--- src/rtl/acc_pkg.sv ---
// Shared definitions for the 16-bit accumulator machine.
// Holds the opcode map, sequencer states, decode classes and address-width derivation.
package acc_pkg;

  function automatic int addr_bits(input int bits);
    return bits - 5;
  endfunction

  localparam logic [4:0] OP_NOP   = 5'b00000;
  localparam logic [4:0] OP_HALT  = 5'b00001;
  localparam logic [4:0] OP_LDA_D = 5'b00010;
  localparam logic [4:0] OP_LDA_I = 5'b00011;
  localparam logic [4:0] OP_ADD_D = 5'b00100;
  localparam logic [4:0] OP_ADD_I = 5'b00101;
  localparam logic [4:0] OP_SUB_D = 5'b00110;
  localparam logic [4:0] OP_SUB_I = 5'b00111;
  localparam logic [4:0] OP_STA   = 5'b01000;
  localparam logic [4:0] OP_JMP   = 5'b01001;
  localparam logic [4:0] OP_JZ    = 5'b01010;
  localparam logic [4:0] OP_JN    = 5'b01011;
  localparam logic [4:0] OP_NOT   = 5'b01111;
  localparam logic [4:0] OP_AND_D = 5'b10000;
  localparam logic [4:0] OP_AND_I = 5'b10001;
  localparam logic [4:0] OP_OR_D  = 5'b10010;
  localparam logic [4:0] OP_OR_I  = 5'b10011;
  localparam logic [4:0] OP_XOR_D = 5'b10100;
  localparam logic [4:0] OP_XOR_I = 5'b10101;
  localparam logic [4:0] OP_SHL   = 5'b10110;
  localparam logic [4:0] OP_SHR   = 5'b10111;
  localparam logic [4:0] OP_LDX   = 5'b11001;

  typedef enum logic [2:0] {
    S_BOOT, S_FETCH, S_DECODE, S_OPERAND, S_INDIRECT, S_EXEC, S_STORE, S_HALT
  } state_t;

  typedef enum logic [1:0] {
    OPND_NONE, OPND_IMM, OPND_DIR, OPND_IND
  } opnd_class_t;

  typedef enum logic [2:0] {
    CTL_NOP, CTL_ALU, CTL_STA, CTL_JMP, CTL_JZ, CTL_JN, CTL_HALT
  } ctl_class_t;

endpackage

--- src/rtl/acc_decode.sv ---
// Opcode classifier: how the operand is obtained and what kind of control action follows.
module acc_decode
  import acc_pkg::*;
(
  input  logic [4:0] opcode,
  output logic [1:0] opnd_class,
  output logic [2:0] ctl_class
);

  always_comb begin
    opnd_class = OPND_NONE;
    ctl_class  = CTL_NOP;
    case (opcode)
      OP_LDA_D, OP_ADD_D, OP_SUB_D, OP_AND_D, OP_OR_D, OP_XOR_D: begin
        opnd_class = OPND_DIR;
        ctl_class  = CTL_ALU;
      end
      OP_LDA_I, OP_ADD_I, OP_SUB_I, OP_AND_I, OP_OR_I, OP_XOR_I, OP_SHL, OP_SHR: begin
        opnd_class = OPND_IMM;
        ctl_class  = CTL_ALU;
      end
      // NOT works on acc alone; the operand register is cleared for it
      OP_NOT:  ctl_class = CTL_ALU;
      OP_LDX: begin
        opnd_class = OPND_IND;
        ctl_class  = CTL_ALU;
      end
      OP_STA:  ctl_class = CTL_STA;
      OP_JMP:  ctl_class = CTL_JMP;
      OP_JZ:   ctl_class = CTL_JZ;
      OP_JN:   ctl_class = CTL_JN;
      OP_HALT: ctl_class = CTL_HALT;
      default: ;
    endcase
  end

endmodule

--- src/rtl/acc_sequencer.sv ---
// Instruction sequencer and accumulator owner: fetch, decode, operand fetch,
// ALU write-back, stores and branches over a single shared memory port.
module acc_sequencer
  import acc_pkg::*;
#(
  parameter  int BITS      = 16,
  localparam int ADDR_BITS = addr_bits(BITS)
) (
  input  logic                 clk,
  input  logic                 rst,
  output logic                 mem_req,
  output logic                 mem_we,
  output logic [ADDR_BITS-1:0] mem_addr,
  output logic [BITS-1:0]      mem_wdata,
  input  logic                 mem_ack,
  input  logic [BITS-1:0]      mem_rdata,
  output logic [BITS-1:0]      alu_a,
  output logic [BITS-1:0]      alu_acc,
  output logic [4:0]           alu_opcode,
  input  logic [BITS-1:0]      alu_result,
  output logic [ADDR_BITS-1:0] pc,
  output logic [BITS-1:0]      acc,
  output logic                 halted
);

  state_t                state, state_nxt;
  logic [BITS-1:0]       ir;
  logic [BITS-1:0]       opnd;
  logic [ADDR_BITS-1:0]  f;
  logic [1:0]            opnd_class_raw;
  logic [2:0]            ctl_class_raw;
  opnd_class_t           oc;
  ctl_class_t            ctl;
  logic                  take_branch;
  logic                  needs_mem_opnd;

  assign f          = ir[ADDR_BITS-1:0];
  assign alu_opcode = ir[BITS-1:BITS-5];
  assign alu_a      = opnd;
  assign alu_acc    = acc;
  assign mem_wdata  = acc;

  acc_decode u_decode (
    .opcode     (ir[BITS-1:BITS-5]),
    .opnd_class (opnd_class_raw),
    .ctl_class  (ctl_class_raw)
  );

  assign oc  = opnd_class_t'(opnd_class_raw);
  assign ctl = ctl_class_t'(ctl_class_raw);

  assign needs_mem_opnd = (oc == OPND_DIR) || (oc == OPND_IND);
  assign take_branch    = (ctl == CTL_JMP)
                       || ((ctl == CTL_JZ) && (acc == '0))
                       || ((ctl == CTL_JN) && acc[BITS-1]);

  always_ff @(posedge clk) begin
    if (rst) state <= S_BOOT;
    else     state <= state_nxt;
  end

  always_comb begin
    state_nxt = state;
    case (state)
      S_BOOT:     state_nxt = S_FETCH;
      S_FETCH:    if (mem_ack) state_nxt = S_DECODE;
      S_DECODE: begin
        case (ctl)
          CTL_ALU:  state_nxt = needs_mem_opnd ? S_OPERAND : S_EXEC;
          CTL_STA:  state_nxt = S_STORE;
          CTL_HALT: state_nxt = S_HALT;
          default:  state_nxt = S_FETCH;
        endcase
      end
      S_OPERAND:  if (mem_ack) state_nxt = (oc == OPND_IND) ? S_INDIRECT : S_EXEC;
      S_INDIRECT: if (mem_ack) state_nxt = S_EXEC;
      S_EXEC:     state_nxt = S_FETCH;
      S_STORE:    if (mem_ack) state_nxt = S_FETCH;
      S_HALT:     state_nxt = S_HALT;
      default:    state_nxt = S_BOOT;
    endcase
  end

  // Request is masked by rst so it drops in the very cycle reset is asserted
  always_comb begin
    mem_req  = 1'b0;
    mem_we   = 1'b0;
    mem_addr = pc;
    halted   = 1'b0;
    case (state)
      S_FETCH:    begin mem_req = 1'b1; mem_addr = pc; end
      S_OPERAND:  begin mem_req = 1'b1; mem_addr = f; end
      S_INDIRECT: begin mem_req = 1'b1; mem_addr = opnd[ADDR_BITS-1:0]; end
      S_STORE:    begin mem_req = 1'b1; mem_we = 1'b1; mem_addr = f; end
      S_HALT:     halted = 1'b1;
      default: ;
    endcase
    if (rst) begin
      mem_req = 1'b0;
      mem_we  = 1'b0;
    end
  end

  always_ff @(posedge clk) begin
    if (rst) begin
      pc   <= '0;
      acc  <= '0;
      ir   <= '0;
      opnd <= '0;
    end else begin
      case (state)
        S_FETCH: begin
          if (mem_ack) begin
            ir <= mem_rdata;
            pc <= pc + 1'b1;
          end
        end
        S_DECODE: begin
          if (take_branch) pc <= f;
          if (oc == OPND_IMM)
            opnd <= {{(BITS-ADDR_BITS){1'b0}}, f};
          else if ((oc == OPND_NONE) && (ctl == CTL_ALU))
            opnd <= '0;
        end
        S_OPERAND, S_INDIRECT: begin
          if (mem_ack) opnd <= mem_rdata;
        end
        S_EXEC:  acc <= alu_result;
        default: ;
      endcase
    end
  end

endmodule

--- config.mk ---
export PLATFORM = ihp-sg13g2
export DESIGN_NAME = acc_sequencer
export DESIGN_NICKNAME = d
export VERILOG_FILES = /design/src/rtl/acc_pkg.sv /design/src/rtl/acc_decode.sv /design/src/rtl/acc_sequencer.sv
export SDC_FILE = /design/constraint.sdc
export NUM_CORES = 1
export LEC_CHECK = 0
export ABC_AREA = 1
export BUFFER_PORTS_ARGS = -buffer_cell sg13g2_buf_1
export CAP_MARGIN = 20
export CORE_MARGIN = 20
export CORE_UTILIZATION = 50
export CTS_BUF_LIST = sg13g2_buf_8
export DETAILED_ROUTE_END_ITERATION = 10
export PLACE_DENSITY = 0.79
export SETUP_SLACK_MARGIN = 0.4
export SYNTH_ARGS = -nofsm -noshare
export SYNTH_HDL_FRONTEND = slang
export SYNTH_SLANG_ARGS = --single-unit
--- constraint.sdc ---
create_clock -name clk -period 2 [get_ports clk]
set_input_delay 0.3 -clock clk [delete_from_list [all_inputs] [get_ports clk]]
set_output_delay 0.3 -clock clk [all_outputs]
set_load 0.01 [all_outputs]
; Word level (Yosys, flattened, before mapping)
; Cells that the tools add are included.
[op_classes]
add_sub_neg = 1
n_mul = 0
div = 0
n_lt_le_gt_ge = 0
n_eq_ne = 44
shift = 0
mux = 23
bitwise = 0
n_reduce_logical = 22
[op_table]
columns = operator, n
row1 = $mux W16, 3
row2 = $eq A5 B5 Y1 const B, 9
row3 = $pmux W11 S2, 2
row4 = $pmux W16 S2, 1
row5 = $eq A5 B4 Y1 const B, 5
row6 = $mux W11, 2
row7 = $eq A3 B3 Y1 const B, 7
row8 = $pmux W3 S7, 1
row9 = $eq A5 B3 Y1 const B, 4
row10 = $pmux W3 S6, 1
row11 = $logic_not A16 Y1, 1
row12 = $reduce_or A16 Y1, 1
row13 = $mux W3, 5
row14 = $eq A3 B2 Y1 const B, 4
row15 = $ne A2 B2 Y1 const B, 6
row16 = $add A11 B1 Y11 const B, 1
row17 = $eq A5 B2 Y1 const B, 2
row18 = $pmux W3 S3, 1
row19 = $reduce_or A8 Y1, 1
row20 = $eq A3 B1 Y1 const B, 2
row21 = $mux W1, 6
row22 = $pmux W2 S3, 1
row23 = $reduce_and A3 Y1, 2
row24 = $reduce_or A2 Y1, 3
row25 = 13 further kinds, 19
[totals]
regBits = 62
latchBits = 0
ram_bits = 0
mem_bits_ro = 0
wordCells = 95
n_memories = 0

; Longest topological paths before layout
; Gate-level depths: netlist of the first run.
[logic_depth]
word_depth = 9
mapped_depth = 12
mapped_depth_nobuf = 11

; By module
; A second synthesis of the first run with hierarchy kept.
[hier_totals]
cells_unflattened = 501
hier_area_um2 = 6671.1
[modules_own_cells]
columns = module, instances, cells_each, area_each_um2, seq_area_each_um2
row1 = acc_sequencer, 1, 468, 6391.6, 3037.3
row2 = acc_decode, 1, 33, 279.4, 0.0

; Worst setup path before layout of the first run
; Ideal clock, no wire load.
[synth_timing]
kind = flip-flop to flip-flop
from = register pc[0]
to = register pc[10]
setup_time_ps = 120
arrival_time_ps = 1063
required_time_ps = 1880
path_slack_ps = 817
stages_incl_launch_ff = 10
n_path_buf = 0
cell_sequence = dfrbpq_1 > nand2_2 > nor3_2 > nand4_1 > nor3_2 > nand2_1 > nand2_1 > nand2_2 > nand2_2 > nor2b_2
[synth_via]
elab_chain_cells = 3
[synth_rtl]
columns = item, line_no
row1 = from (decl), acc_sequencer.sv:21  ; output logic [ADDR_BITS-1:0] pc,
row2 = from (signal assigned), acc_sequencer.sv:115  ; pc <= pc + 1'b1;
row3 = $add A11 B1 Y11, acc_sequencer.sv:115
row4 = $mux W11, acc_sequencer.sv:113  ; if (mem_ack) begin
row5 = $pmux W11 S2, acc_sequencer.sv:111  ; case (state)
; Every way passes these cells. The select of a mux whose other input is x is not followed.
; A chain may end at the register's enable or synchronous reset.

; Worst setup path after layout of the first run
[layout_timing]
from = register state[2]
to = output mem_req
[layout_via]
elab_chain_cells = 4
elab_cells_between_ends = 7
cone_classes = 4 x eq/ne / 2 x mux / 1 x reduce/logical
[layout_rtl]
columns = item, line_no
row1 = from (decl), acc_sequencer.sv:26  ; state_t state, state_nxt;
row2 = from (signal assigned), acc_sequencer.sv:59  ; else state <= state_nxt;
row3 = "$eq A3 B2 Y1, or another cell as far along", acc_sequencer.sv:90  ; case (state)
row4 = $reduce_or A4 Y1 (no line) (*), --
row5 = $mux W1 (*), acc_sequencer.sv:90
row6 = $mux W1 (*), acc_sequencer.sv:98  ; if (rst) begin
row7 = to (decl), acc_sequencer.sv:11  ; output logic mem_req,
; Every way passes the cells marked *; elsewhere a longest branch is shown, timed or not.

==> flow_metrics.py, run 1 <==
metrics = {
    "grt": {
        "grt.total_usage_pct": 9.01,
        "grt_pass1_wl_um": 24000,
        "grt_pass1_vias": 3623,
        "gr-usage-metal4_pct": 0.0581,
        "gr-usage-metal2_pct": 24.2,
        "grt_overflow": 0,
        "antenna_found_initial": 0,
        "top_usage_layer": "Metal2",
        "grt_max_degree": 17,
        "gr-usage-metal3_pct": 13.1,
    },
    "finish": {
        "area.growth.synth_to_final_pct": 25.7,
        "diodes": 0,
        "final_cell_area_mm2": 0.00815,
        "drive_gt1_share_pct": 6.43,
        "multi_input_comb_area_mm2": 0.00266,
        "seqCellArea_mm2": 0.00304,
        "fin_nets": 704,
        "nFillCells": 654,
    },
    "sta": {
        "hold_ws_ns": 0.242,
        "finalClockSkew_ns": 0.00828,
        "setup_viol": 0,
        "drv_fanout": 1,
        "tightestPinTransition_ns": 0.471,
        "setup_tns_ns": 0,
        "period_share_pct": 74.9,
        "slew_headroom_pct": 81.2,
        "min_period_ns": 1.50,
        "clock.fmax_ghz": 0.668,
        "hold_viol_final": 0,
        "slew_viol_final": 0,
        "rsz0062_at_grt": "no",
    },
    "worst_hold_path": {
        "hp-class": "in -> reg",
    },
    "floorplanning": {
        "die_h_um": 154,
        "die_x_um": 154,
        "core_mm2": 0.0124,
        "die_area_mm2": 0.0237,
        "rows": 29,
        "nWellTaps": 0,
        "ios": 129,
        "start_util_pct": 52.2,
    },
    "power": {
        "p_per_area_mw_per_mm2": 554,
        "p_clk_share_pct": 21.4,
        "swShare_pct": 29.7,
        "pwr-share-comb_pct": 28.3,
        "power_switching_uw": 1340,
        "p_leak_uw": 0.306,
        "p_seq_share_pct": 50.3,
        "internal_power_uw": 3170,
        "peakVddDrop_v": 0.00975,
    },
    "detailed_routing": {
        "drtIter0Drc": 239,
        "wl_per_cell_um": 23.2,
        "vias": 3657,
        "drt_wl_total_um": 15500,
        "drtPass1Iterations": 4,
        "drc": 0,
        "final_antenna_net_count": 0,
        "viasPerCell": 5.47,
    },
    "clock_network": {
        "cts_buffers": 17,
        "clkTransAtPathRegs_ns": 0.03,
        "clock-sinks": 62,
        "clk_path_buf_depth": 2,
        "clock-root-buffer": "buf_8",
        "clk_latency_ns": 0.23,
        "cts_tree": "built",
        "htreeDepth": 4,
    },
    "synth": {
        "yosysMostFrequentCell": "o21ai_1",
        "seq_area_frac_synth_pct": 46.9,
        "synth_flop_cell": "dfrbpq_1",
        "synth_area_mm2": 0.00648,
        "netlist_instances": 477,
        "synth_top_cell_by_area": "dfrbpq_1",
        "synth_warnings": 1,
        "synth_common_cells": "69 x o21ai_1, 62 x dfrbpq_1, 58 x nor2_1",
        "synth.area.top_cells": "dfrbpq_1 47%, o21ai_1 9.7%, a21oi_1 7.8%",
        "synth_cell_types": 25,
        "synth_seq_cells": 62,
        "postSynthAreaPerCell_um2": 13.6,
        "synth_top_area_share_pct": 46.9,
    },
    "run_status": {
        "violations": "max-fanout violations",
        "status": "complete, but fails checks",
    },
    "worst_setup_path": {
        "path_class": "reg -> out",
        "cp_data_required_time_ns": 1.70,
        "end_kind": "primary output",
        "crit_path_start_kind": "flip-flop",
        "arrival_ns": 1.20,
        "cp_max_fo": 7,
    },
    "placed_design": {
        "dp_hpwl_um": 12600,
        "portBuffers": 128,
        "dpl-instance-area_mm2": 0.00766,
        "place_congestion": 0.554,
    },
    "job": {
        "cap_violations": 0,
    },
}
repair_timing:
item,CTS,global route
resized for setup,1,8
setup buffers,2,4
hold buffers,0,0
pin swaps,2,3
endpoints found under the setup margin,8,23
flip-flops by register name, summed over array words and instances (netlist names):
signal / flops
ir: 16
acc: 16
alu_a: 16
pc: 11
state: 3
power by group through the flow:
stage	registers (uW)	logic, uW	clock network [uW]
3_3_place_gp	2270	1210	0
2_1_floorplan	2270	824	0
6_report	2270	1280	964
3_5_place_dp	2280	1240	0
4_1_cts	2270	1260	983
5_1_grt	2310	1440	1030
worst paths after layout:
kind              cells after the start     startpoint  slack, ns       end
setup / recovery                      8       state[2]       0.50   mem_req
hold / removal                        3  alu_result[1]       0.24    acc[1]
setup reg to reg                     11         ir[12]       0.53  alu_a[6]
hold reg to reg                       2          pc[8]       0.30     pc[8]
cells in the final DEF (no fill, tap or decap), types with 2 or more instances in the layout:
master | synthesis | routed
nor3_1 | 24 | 23
nor2b_1 | 13 | 13
o21ai_1 | 69 | 69
nor4_1 | 4 | 4
buf_1 | 56 | 169
nand3_1 | 6 | 6
a21oi_1 | 56 | 56
nand4_1 | 2 | 2
buf_8 | 1 | 17
buf_2 | 2 | 3
dfrbpq_1 | 62 | 61
nand2_2 | 7 | 10
inv_2 | 4 | 5
nand2_1 | 28 | 25
nor2_1 | 58 | 58
a22oi_1 | 24 | 24
nor3_2 | 3 | 4
tiehi | 1 | 62
inv_1 | 50 | 51
cells by family (layout without fill, tap and decap cells):
| logic type | Yosys count | after routing | share of synthesized area [%] |
|---|---|---|---|
| AND/OR/NAND/NOR | 148 | 148 | 19.1 |
| other | 1 | 62 | 0.112 |
| buffers and inverters | 116 | 247 | 12.2 |
| AO/OA/AOI/OAI | 149 | 149 | 21.5 |
| flip-flops | 62 | 62 | 46.9 |
| XOR/XNOR | 1 | 1 | 0.224 |
final cells by class:
cell class,instances,share of cell area [%]
Clock buffer,17,4.92
Multi-Input combinational cell,298,32.7
Sequential cell,62,37.3
Timing Repair Buffer,173,15.6
Clock inverter,2,0.134
Inverter,55,3.85
Tie cell,62,5.52
layer usage:
layer / wire [um] / vias up / part of all wire (%)
Metal4: 891 / 2 / 5.7
Metal5: 31 / - / 0.20
Metal1: - / 1934 / -
Metal2: 8220 / 1578 / 53
Metal3: 6400 / 143 / 41
through the flow:
step           setup WS, ns  power, uW  utilization [%]  instances
2_1_floorplan         0.817       3100                -        538
3_3_place_gp          0.570       3480             61.6        643
3_5_place_dp          0.494       3520             61.7        644
4_1_cts               0.409       4520             65.1        665
5_1_grt               0.381       4780             65.6        669
6_report              0.503       4510             65.6        669
critical path: stages (launching register included):
cell	delay, ns
dfrbpq_1	0.22
inv_2	0.09
nor3_2	0.13
inv_1	0.09
nand3_1	0.07
buf_2	0.11
nor2_1	0.05
nor2_1	0.09
buf_1	0.12
Note: power is estimated with default switching activity, not from simulation.
==> run 2: changes to the inputs <==
--- a/config.mk
+++ b/config.mk
@@ -5,14 +5,14 @@
 export SDC_FILE = /design/constraint.sdc
 export NUM_CORES = 1
 export LEC_CHECK = 0
-export ABC_AREA = 1
+export ABC_AREA = 0
 export BUFFER_PORTS_ARGS = -buffer_cell sg13g2_buf_1
 export CAP_MARGIN = 20
 export CORE_MARGIN = 20
 export CORE_UTILIZATION = 50
 export CTS_BUF_LIST = sg13g2_buf_8
 export DETAILED_ROUTE_END_ITERATION = 10
-export PLACE_DENSITY = 0.79
+export PLACE_DENSITY = 0.8
 export SETUP_SLACK_MARGIN = 0.4
 export SYNTH_ARGS = -nofsm -noshare
 export SYNTH_HDL_FRONTEND = slang
==> constraint.sdc (replaced) <==
create_clock -name clk -period 1.3 [get_ports clk]
set_input_delay 0.195 -clock clk [delete_from_list [all_inputs] [get_ports clk]]
set_output_delay 0.195 -clock clk [all_outputs]
set_load 0.01 [all_outputs]
==> run 2 against run 1 <==
  * Setup slack lost 0.58 ns
  * Final cell count grew 20%
  * Final area grew 33%
  * The run ends with max-fanout violations, negative setup slack unresolved
  * Critical endpoint is now mem_addr[7]
  * Highest routed layer unchanged
  * Register-to-register slack lost 0.50 ns
  * Area after synthesis grew 17%
  * Clock power grew 68%
==> flow_metrics.py, run 2 <==
metrics = {
    "grt": {
        "grt_pass1_vias": 4675,
        "grt_pass1_wl_um": 32700,
        "grt_max_degree": 17,
        "antenna_found_initial": 0,
        "grt_overflow": 0,
        "grt.total_usage_pct": 10.9,
    },
    "sta": {
        "setup_ws_ns": -0.0802,
        "setup_viol": 2,
        "tightestPinTransition_ns": 0.274,
        "period_share_pct": 106,
        "rsz0062_at_grt": "yes",
        "clock.fmax_ghz": 0.725,
        "finalClockSkew_ns": 0.0128,
        "drv_fanout": 1,
        "min_period_ns": 1.38,
        "hold_viol_final": 0,
        "slew_viol_final": 0,
        "slew_headroom_pct": 89.1,
    },
    "finish": {
        "nFillCells": 577,
        "area.growth.synth_to_final_pct": 42.5,
        "layout_commonest_cell": "buf_1",
        "diodes": 0,
        "mostFrequentLayoutCells": "155 x buf_1, 62 x tiehi, 61 x nand2_1",
        "fin_nets": 826,
        "drive_gt1_share_pct": 27.9,
    },
    "power": {
        "p_leak_uw": 0.322,
        "pwr-share-comb_pct": 28.1,
        "p_clk_share_pct": 25.7,
        "peakVddDrop_v": 0.0373,
        "p_per_area_mw_per_mm2": 581,
        "internal_power_uw": 4640,
        "p_seq_share_pct": 46.2,
        "power_switching_uw": 1650,
        "p_total_uw": 6290,
        "swShare_pct": 26.2,
    },
    "floorplanning": {
        "rows": 31,
        "start_util_pct": 52.7,
        "nWellTaps": 0,
        "core_mm2": 0.0144,
        "die_h_um": 163,
        "ios": 129,
        "die_x_um": 163,
        "die_area_mm2": 0.0267,
    },
    "clock_network": {
        "cts_hold_buffers": 0,
        "clk_latency_ns": 0.23,
        "cts_buffers": 17,
        "clk_path_buf_depth": 2,
        "clock-root-buffer": "buf_8",
        "clkTransAtPathRegs_ns": 0.03,
        "clock-sinks": 62,
        "htreeDepth": 4,
        "cts_tree": "built",
    },
    "synth": {
        "synth_flop_cell": "dfrbpq_1",
        "synth_area_mm2": 0.00760,
        "yosysMostFrequentCell": "nand2_1",
        "synth_top_cell_by_area": "dfrbpq_1",
        "netlist_instances": 551,
        "synth_warnings": 1,
        "seq_area_frac_synth_pct": 40.0,
        "synth_cell_types": 35,
        "synth_seq_cells": 62,
        "synth_common_cells": "92 x nand2_1, 74 x buf_1, 62 x dfrbpq_1",
        "synth.area.top_cells": "dfrbpq_1 40%, nand2_1 8.8%, buf_1 7.1%",
        "postSynthAreaPerCell_um2": 13.8,
        "synth_top_area_share_pct": 40.0,
    },
    "detailed_routing": {
        "wl_metal3_um": 8960,
        "wl_per_cell_um": 28.7,
        "drtPass1Iterations": 4,
        "metal2Wirelength_um": 11800,
        "dr_wl_metal4_um": 2230,
        "vias": 5073,
        "viasPerCell": 6.31,
        "final_antenna_net_count": 0,
        "drtIter0Drc": 467,
        "drc": 0,
        "drt_wl_total_um": 23100,
    },
    "worst_setup_path": {
        "timing.rr.end": "alu_a[3]",
        "cp_data_required_time_ns": 1.11,
        "r2r_slack_ns": 0.03,
        "reg2reg_depth": 9,
        "cp_max_fo": 8,
        "end_kind": "primary output",
        "crit_path_start_kind": "flip-flop",
        "reg2reg_from": "state[1]",
        "arrival_ns": 1.19,
        "path_class": "reg -> out",
    },
    "placed_design": {
        "portBuffers": 128,
        "place_congestion": 0.525,
        "post-place-ws_ns": 0.0000150,
        "dp_hpwl_um": 14900,
    },
    "worst_hold_path": {
        "hp-class": "in -> reg",
        "whs_endpoint": "acc[8]",
        "worstHoldStart": "alu_result[8]",
        "min_path_cells": 3,
    },
    "job": {
        "cap_violations": 0,
    },
    "run_status": {
        "status": "complete, but fails checks",
        "violations": "max-fanout violations, negative setup slack",
    },
}
-- run 2: cell count changes in the layout (fill, tap and decap cells not counted), sizes merged, moves of 16 or more --
cell and delta:
inv -25, nand2 +57, buf +83, nor2 -24, o21ai -21, a221oi +16
-- run 2: power by group through the flow --
stage,registers (uW),logic [uW],clock network [uW]
CTS,2890,1500,1620
detailed placement,2900,1050,0
finish,2910,1770,1620
global route,2920,1870,1720
floorplan,2880,851,0
global placement,2900,1030,0
-- run 2: repair_timing --
action / CTS / global route
setup buffers: 40 / 8
gates resized for setup: 164 / 79
endpoints found under the setup margin: 83 / 85
endpoints found under the hold margin: 0 / 0
pin swaps: 70 / 25
-- run 2: logic make-up after synthesis --
| logic type | share of synthesized area [%] |
|---|---|
| DFF | 40.0 |
| AOI/OAI and AO/OA | 19.7 |
| xor gates and xnor gates | 0.382 |
| muxes | 2.63 |
| other | 0.0956 |
| and+or+nand+nor | 24.6 |
| buffers and inverters | 12.5 |
-- run 2: through the flow --
step	hold WS (ns)	TNS (ns)	util, %	area (um^2)	instances
2_1_floorplan	0.294	0	-	8160	612
3_3_place_gp	0.289	0	60.7	8750	724
3_5_place_dp	0.294	0	60.7	8750	724
4_1_cts	0.121	0	71.8	10300	796
5_1_grt	0.130	-0.680	75.2	10800	804
6_report	0.135	-0.0935	75.2	10800	804
-- run 2: worst max-delay path: stages, from the launching register on --
cell      delay (ns)
dfrbpq_2        0.22
buf_8           0.11
nand2_1         0.10
o21ai_1         0.18
a22oi_1         0.11
o21ai_1         0.10
buf_2           0.14
-- run 2: layer usage --
| layer | vias to the layer above | track usage [%] | share of wire, % |
|---|---|---|---|
| Metal1 | 2355 | - | - |
| Metal2 | 2312 | 29.9 | 51 |
| Metal3 | 391 | 15.0 | 39 |
| Metal4 | 15 | 0.482 | 9.7 |
| Metal5 | - | 0 | 0.42 |
-- run 2: layout make-up --
| class | instances | area (um^2) | area share, % |
|---|---|---|---|
| multi-input combinational | 375 | 3930 | 36.3 |
| sequential | 62 | 3070 | 28.4 |
| timing repair buffer | 256 | 2780 | 25.7 |
| tie | 62 | 450 | 4.16 |
| clock buffer | 17 | 401 | 3.71 |
| inverter | 17 | 103 | 0.956 |
| clock inverter | 15 | 81.6 | 0.755 |
-- run 2: how the worst max path moves through the flow --
stage                         from           to  slack (ns)
after floorplan           state[0]    alu_a[10]        0.15
after global routing      state[1]  mem_addr[7]       -0.11
after detailed placement    acc[0]        pc[6]     0.00001
after global placement    state[1]  mem_addr[3]        0.06
after CTS                 state[2]  mem_addr[8]        0.04
final                     state[1]  mem_addr[7]       -0.08
==> run 3: changes to the inputs <==
==> constraint.sdc (replaced) <==
create_clock -name clk -period 1.3 [get_ports clk]
set_input_delay 0.065 -clock clk [delete_from_list [all_inputs] [get_ports clk]]
set_output_delay 0.065 -clock clk [all_outputs]
set_load 0.01 [all_outputs]
==> run 3 against run 2 <==
  * The run still ends with max-fanout violations, negative setup slack unresolved
  * Flip-flop and latch count did not move
  * Via count up 9.5%
  * Hold slack lost 0.12 ns
  * Routed wire length is 17% higher
  * Register-to-register slack worse by 0.06 ns
  * Final cell count is 3.6% higher
  * Non-clock buffer count grew 29
  * Setup slack better by 0.051 ns
  * Clock-buffer cell count stayed put
  * Die area is the same
  * Clock power hardly changed
  * Clock skew down 0.0029 ns
  * Largest power group unchanged
  * Highest routed layer unchanged
==> flow_metrics.py, run 3 (synthesis results as in run 2) <==
metrics = {
    "detailed_routing": {
        "drtPass1Iterations": 4,
        "viasPerCell": 6.67,
        "wl_metal3_um": 10300,
        "wl_per_cell_um": 32.3,
        "metal2Wirelength_um": 12600,
        "dr_wl_metal4_um": 3900,
        "final_antenna_net_count": 0,
        "vias": 5554,
        "drt_wl_total_um": 26900,
        "drc": 0,
        "drtIter0Drc": 691,
    },
    "worst_setup_path": {
        "cp_max_fo": 5,
        "setup.worst_path.start": "state[2]",
        "end_kind": "flip-flop",
        "timing.rr.end": "alu_a[0]",
        "arrival_ns": 1.38,
        "r2r_slack_ns": -0.03,
        "cp_top_family": "compound AO/OA/AOI/OAI gates",
        "max_stage_delay_ns": 0.26,
        "cp_data_required_time_ns": 1.35,
        "critPathBufInv": 3,
        "reg2reg_depth": 7,
        "reg2reg_from": "state[2]",
        "crit_path_start_kind": "flip-flop",
        "slowest_stage": "a221oi_1",
        "cp_cell_sequence": "buf_1, nand2b_2, o21ai_1, buf_2, buf_8, a22oi_1, a221oi_1",
        "path_class": "reg -> reg",
    },
    "floorplanning": {
        "die_x_um": 163,
        "ios": 129,
        "rows": 31,
        "die_h_um": 163,
        "start_util_pct": 52.7,
        "nWellTaps": 0,
        "core_mm2": 0.0144,
        "die_area_mm2": 0.0267,
    },
    "grt": {
        "grt_pass1_wl_um": 33800,
        "grt_pass1_vias": 4832,
        "grt_max_degree": 17,
        "grt.total_usage_pct": 11.3,
        "antenna_found_initial": 0,
        "grt_overflow": 0,
    },
    "finish": {
        "fin_nets": 855,
        "mostFrequentLayoutCells": "182 x buf_1, 74 x nand2_1, 62 x tiehi",
        "area.growth.synth_to_final_pct": 48.0,
        "multi_input_comb_area_mm2": 0.00386,
        "drive_gt1_share_pct": 24.0,
        "instances_no_fill": 833,
        "seqCellArea_mm2": 0.00307,
        "nFillCells": 516,
        "layout_commonest_cell": "buf_1",
        "diodes": 0,
    },
    "placed_design": {
        "place_congestion": 0.528,
        "portBuffers": 128,
        "post-place-ws_ns": 0.00971,
        "placed_cells": 719,
        "dp_hpwl_um": 14900,
    },
    "sta": {
        "slew_viol_final": 0,
        "clock.fmax_ghz": 0.752,
        "rsz0062_at_grt": "yes",
        "setup_ws_ns": -0.0297,
        "hold_viol_final": 0,
        "min_period_ns": 1.33,
        "period_share_pct": 102,
        "setup_viol": 3,
        "finalClockSkew_ns": 0.00993,
        "slew_headroom_pct": 88.5,
        "tightestPinTransition_ns": 0.287,
        "drv_fanout": 1,
    },
    "power": {
        "p_per_area_mw_per_mm2": 591,
        "pwr-share-comb_pct": 31.8,
        "power_switching_uw": 1790,
        "p_leak_uw": 0.315,
        "p_seq_share_pct": 43.8,
        "swShare_pct": 27.0,
        "internal_power_uw": 4850,
        "p_clk_share_pct": 24.4,
        "peakVddDrop_v": 0.0139,
    },
    "clock_network": {
        "clk_latency_ns": 0.23,
        "clkTransAtPathRegs_ns": 0.03,
        "htreeDepth": 4,
        "clock-root-buffer": "buf_8",
        "clock-sinks": 62,
        "cts_buffers": 17,
        "clk_path_buf_depth": 2,
        "cts_tree": "built",
    },
    "run_status": {
        "violations": "max-fanout violations, negative setup slack",
        "status": "complete, but fails checks",
    },
    "job": {
        "cap_violations": 0,
    },
    "worst_hold_path": {
        "whs_endpoint": "ir[12]",
        "worstHoldStart": "mem_rdata[12]",
        "hp-class": "in -> reg",
        "min_path_cells": 3,
    },
}
[run 3: cell types whose count changed in the layout (fill, tap and decap cells not counted), moves of 3 or more]
cell and delta:
a21oi_1 +3, nand2_2 -13, dlygate4sd3_1 +11, a21oi_2 -3, buf_2 -14, buf_16 +5
nand2_1 +13, buf_1 +27
[run 3: layout make-up]
class                   count  share of cell area, %
flip-flops and latches     62                   27.3
inverters                  17                  0.920
tie cells                  62                   4.00
repair buffers            285                   29.1
multi-input cells         375                   34.3
clock inverters            15                  0.726
clock buffers              17                   3.57
[run 3: worst reg2reg max path, stage delays in order (launching register included)]
cell and delay, ns:
dfrbpq_2 0.23, buf_1 0.10, nand2b_2 0.05, o21ai_1 0.19
buf_2 0.16, buf_8 0.08, a22oi_1 0.09, a221oi_1 0.26
[run 3: power by group through the flow]
stage	logic, uW	clock network, uW	registers [uW]
detailed placement	1060	0	2900
floorplan	837	0	2880
CTS	1650	1620	2890
global placement	1030	0	2890
finish	2110	1620	2910
global route	2200	1730	2920
[run 3: how the worst max path moves through the flow]
stage / endpoint / slack (ns) / depth (start not counted)
finish: alu_a[0] / -0.03 / 7
detailed placement: pc[0] / 0.01 / 5
global placement: pc[0] / 0.07 / 5
global route: state[2] / -0.07 / 7
CTS: alu_a[8] / 0.15 / 6
floorplan: alu_a[10] / 0.15 / 9
[run 3: layer usage]
metal   share of wire [%]  global-route usage (%)
Metal5               0.38                       0
Metal4                 14                   0.965
Metal3                 38                    15.6
Metal2                 47                    30.7
[run 3: per-stage QoR]
stage	cell area (um^2)	hold slack, ns	power, uW	utilization [%]	setup TNS, ns
after floorplan	8140	0.164	3710	-	0
after global placement	8720	0.231	3930	60.5	0
after detailed placement	8720	0.235	3960	60.5	0
after CTS	10600	0.00320	6160	73.4	0
after global routing	11200	-0.00773	6840	78.1	-0.667
final	11200	0.0172	6640	78.1	-0.0691
[run 3: what timing repair did]
item | in CTS | in global routing
hold buffers | 10 | 1
endpoints found under the setup margin | 76 | 76
gates resized for setup | 162 | 70
endpoints found under the hold margin | 10 | 1
pin swaps | 53 | 67
setup buffers | 40 | 31
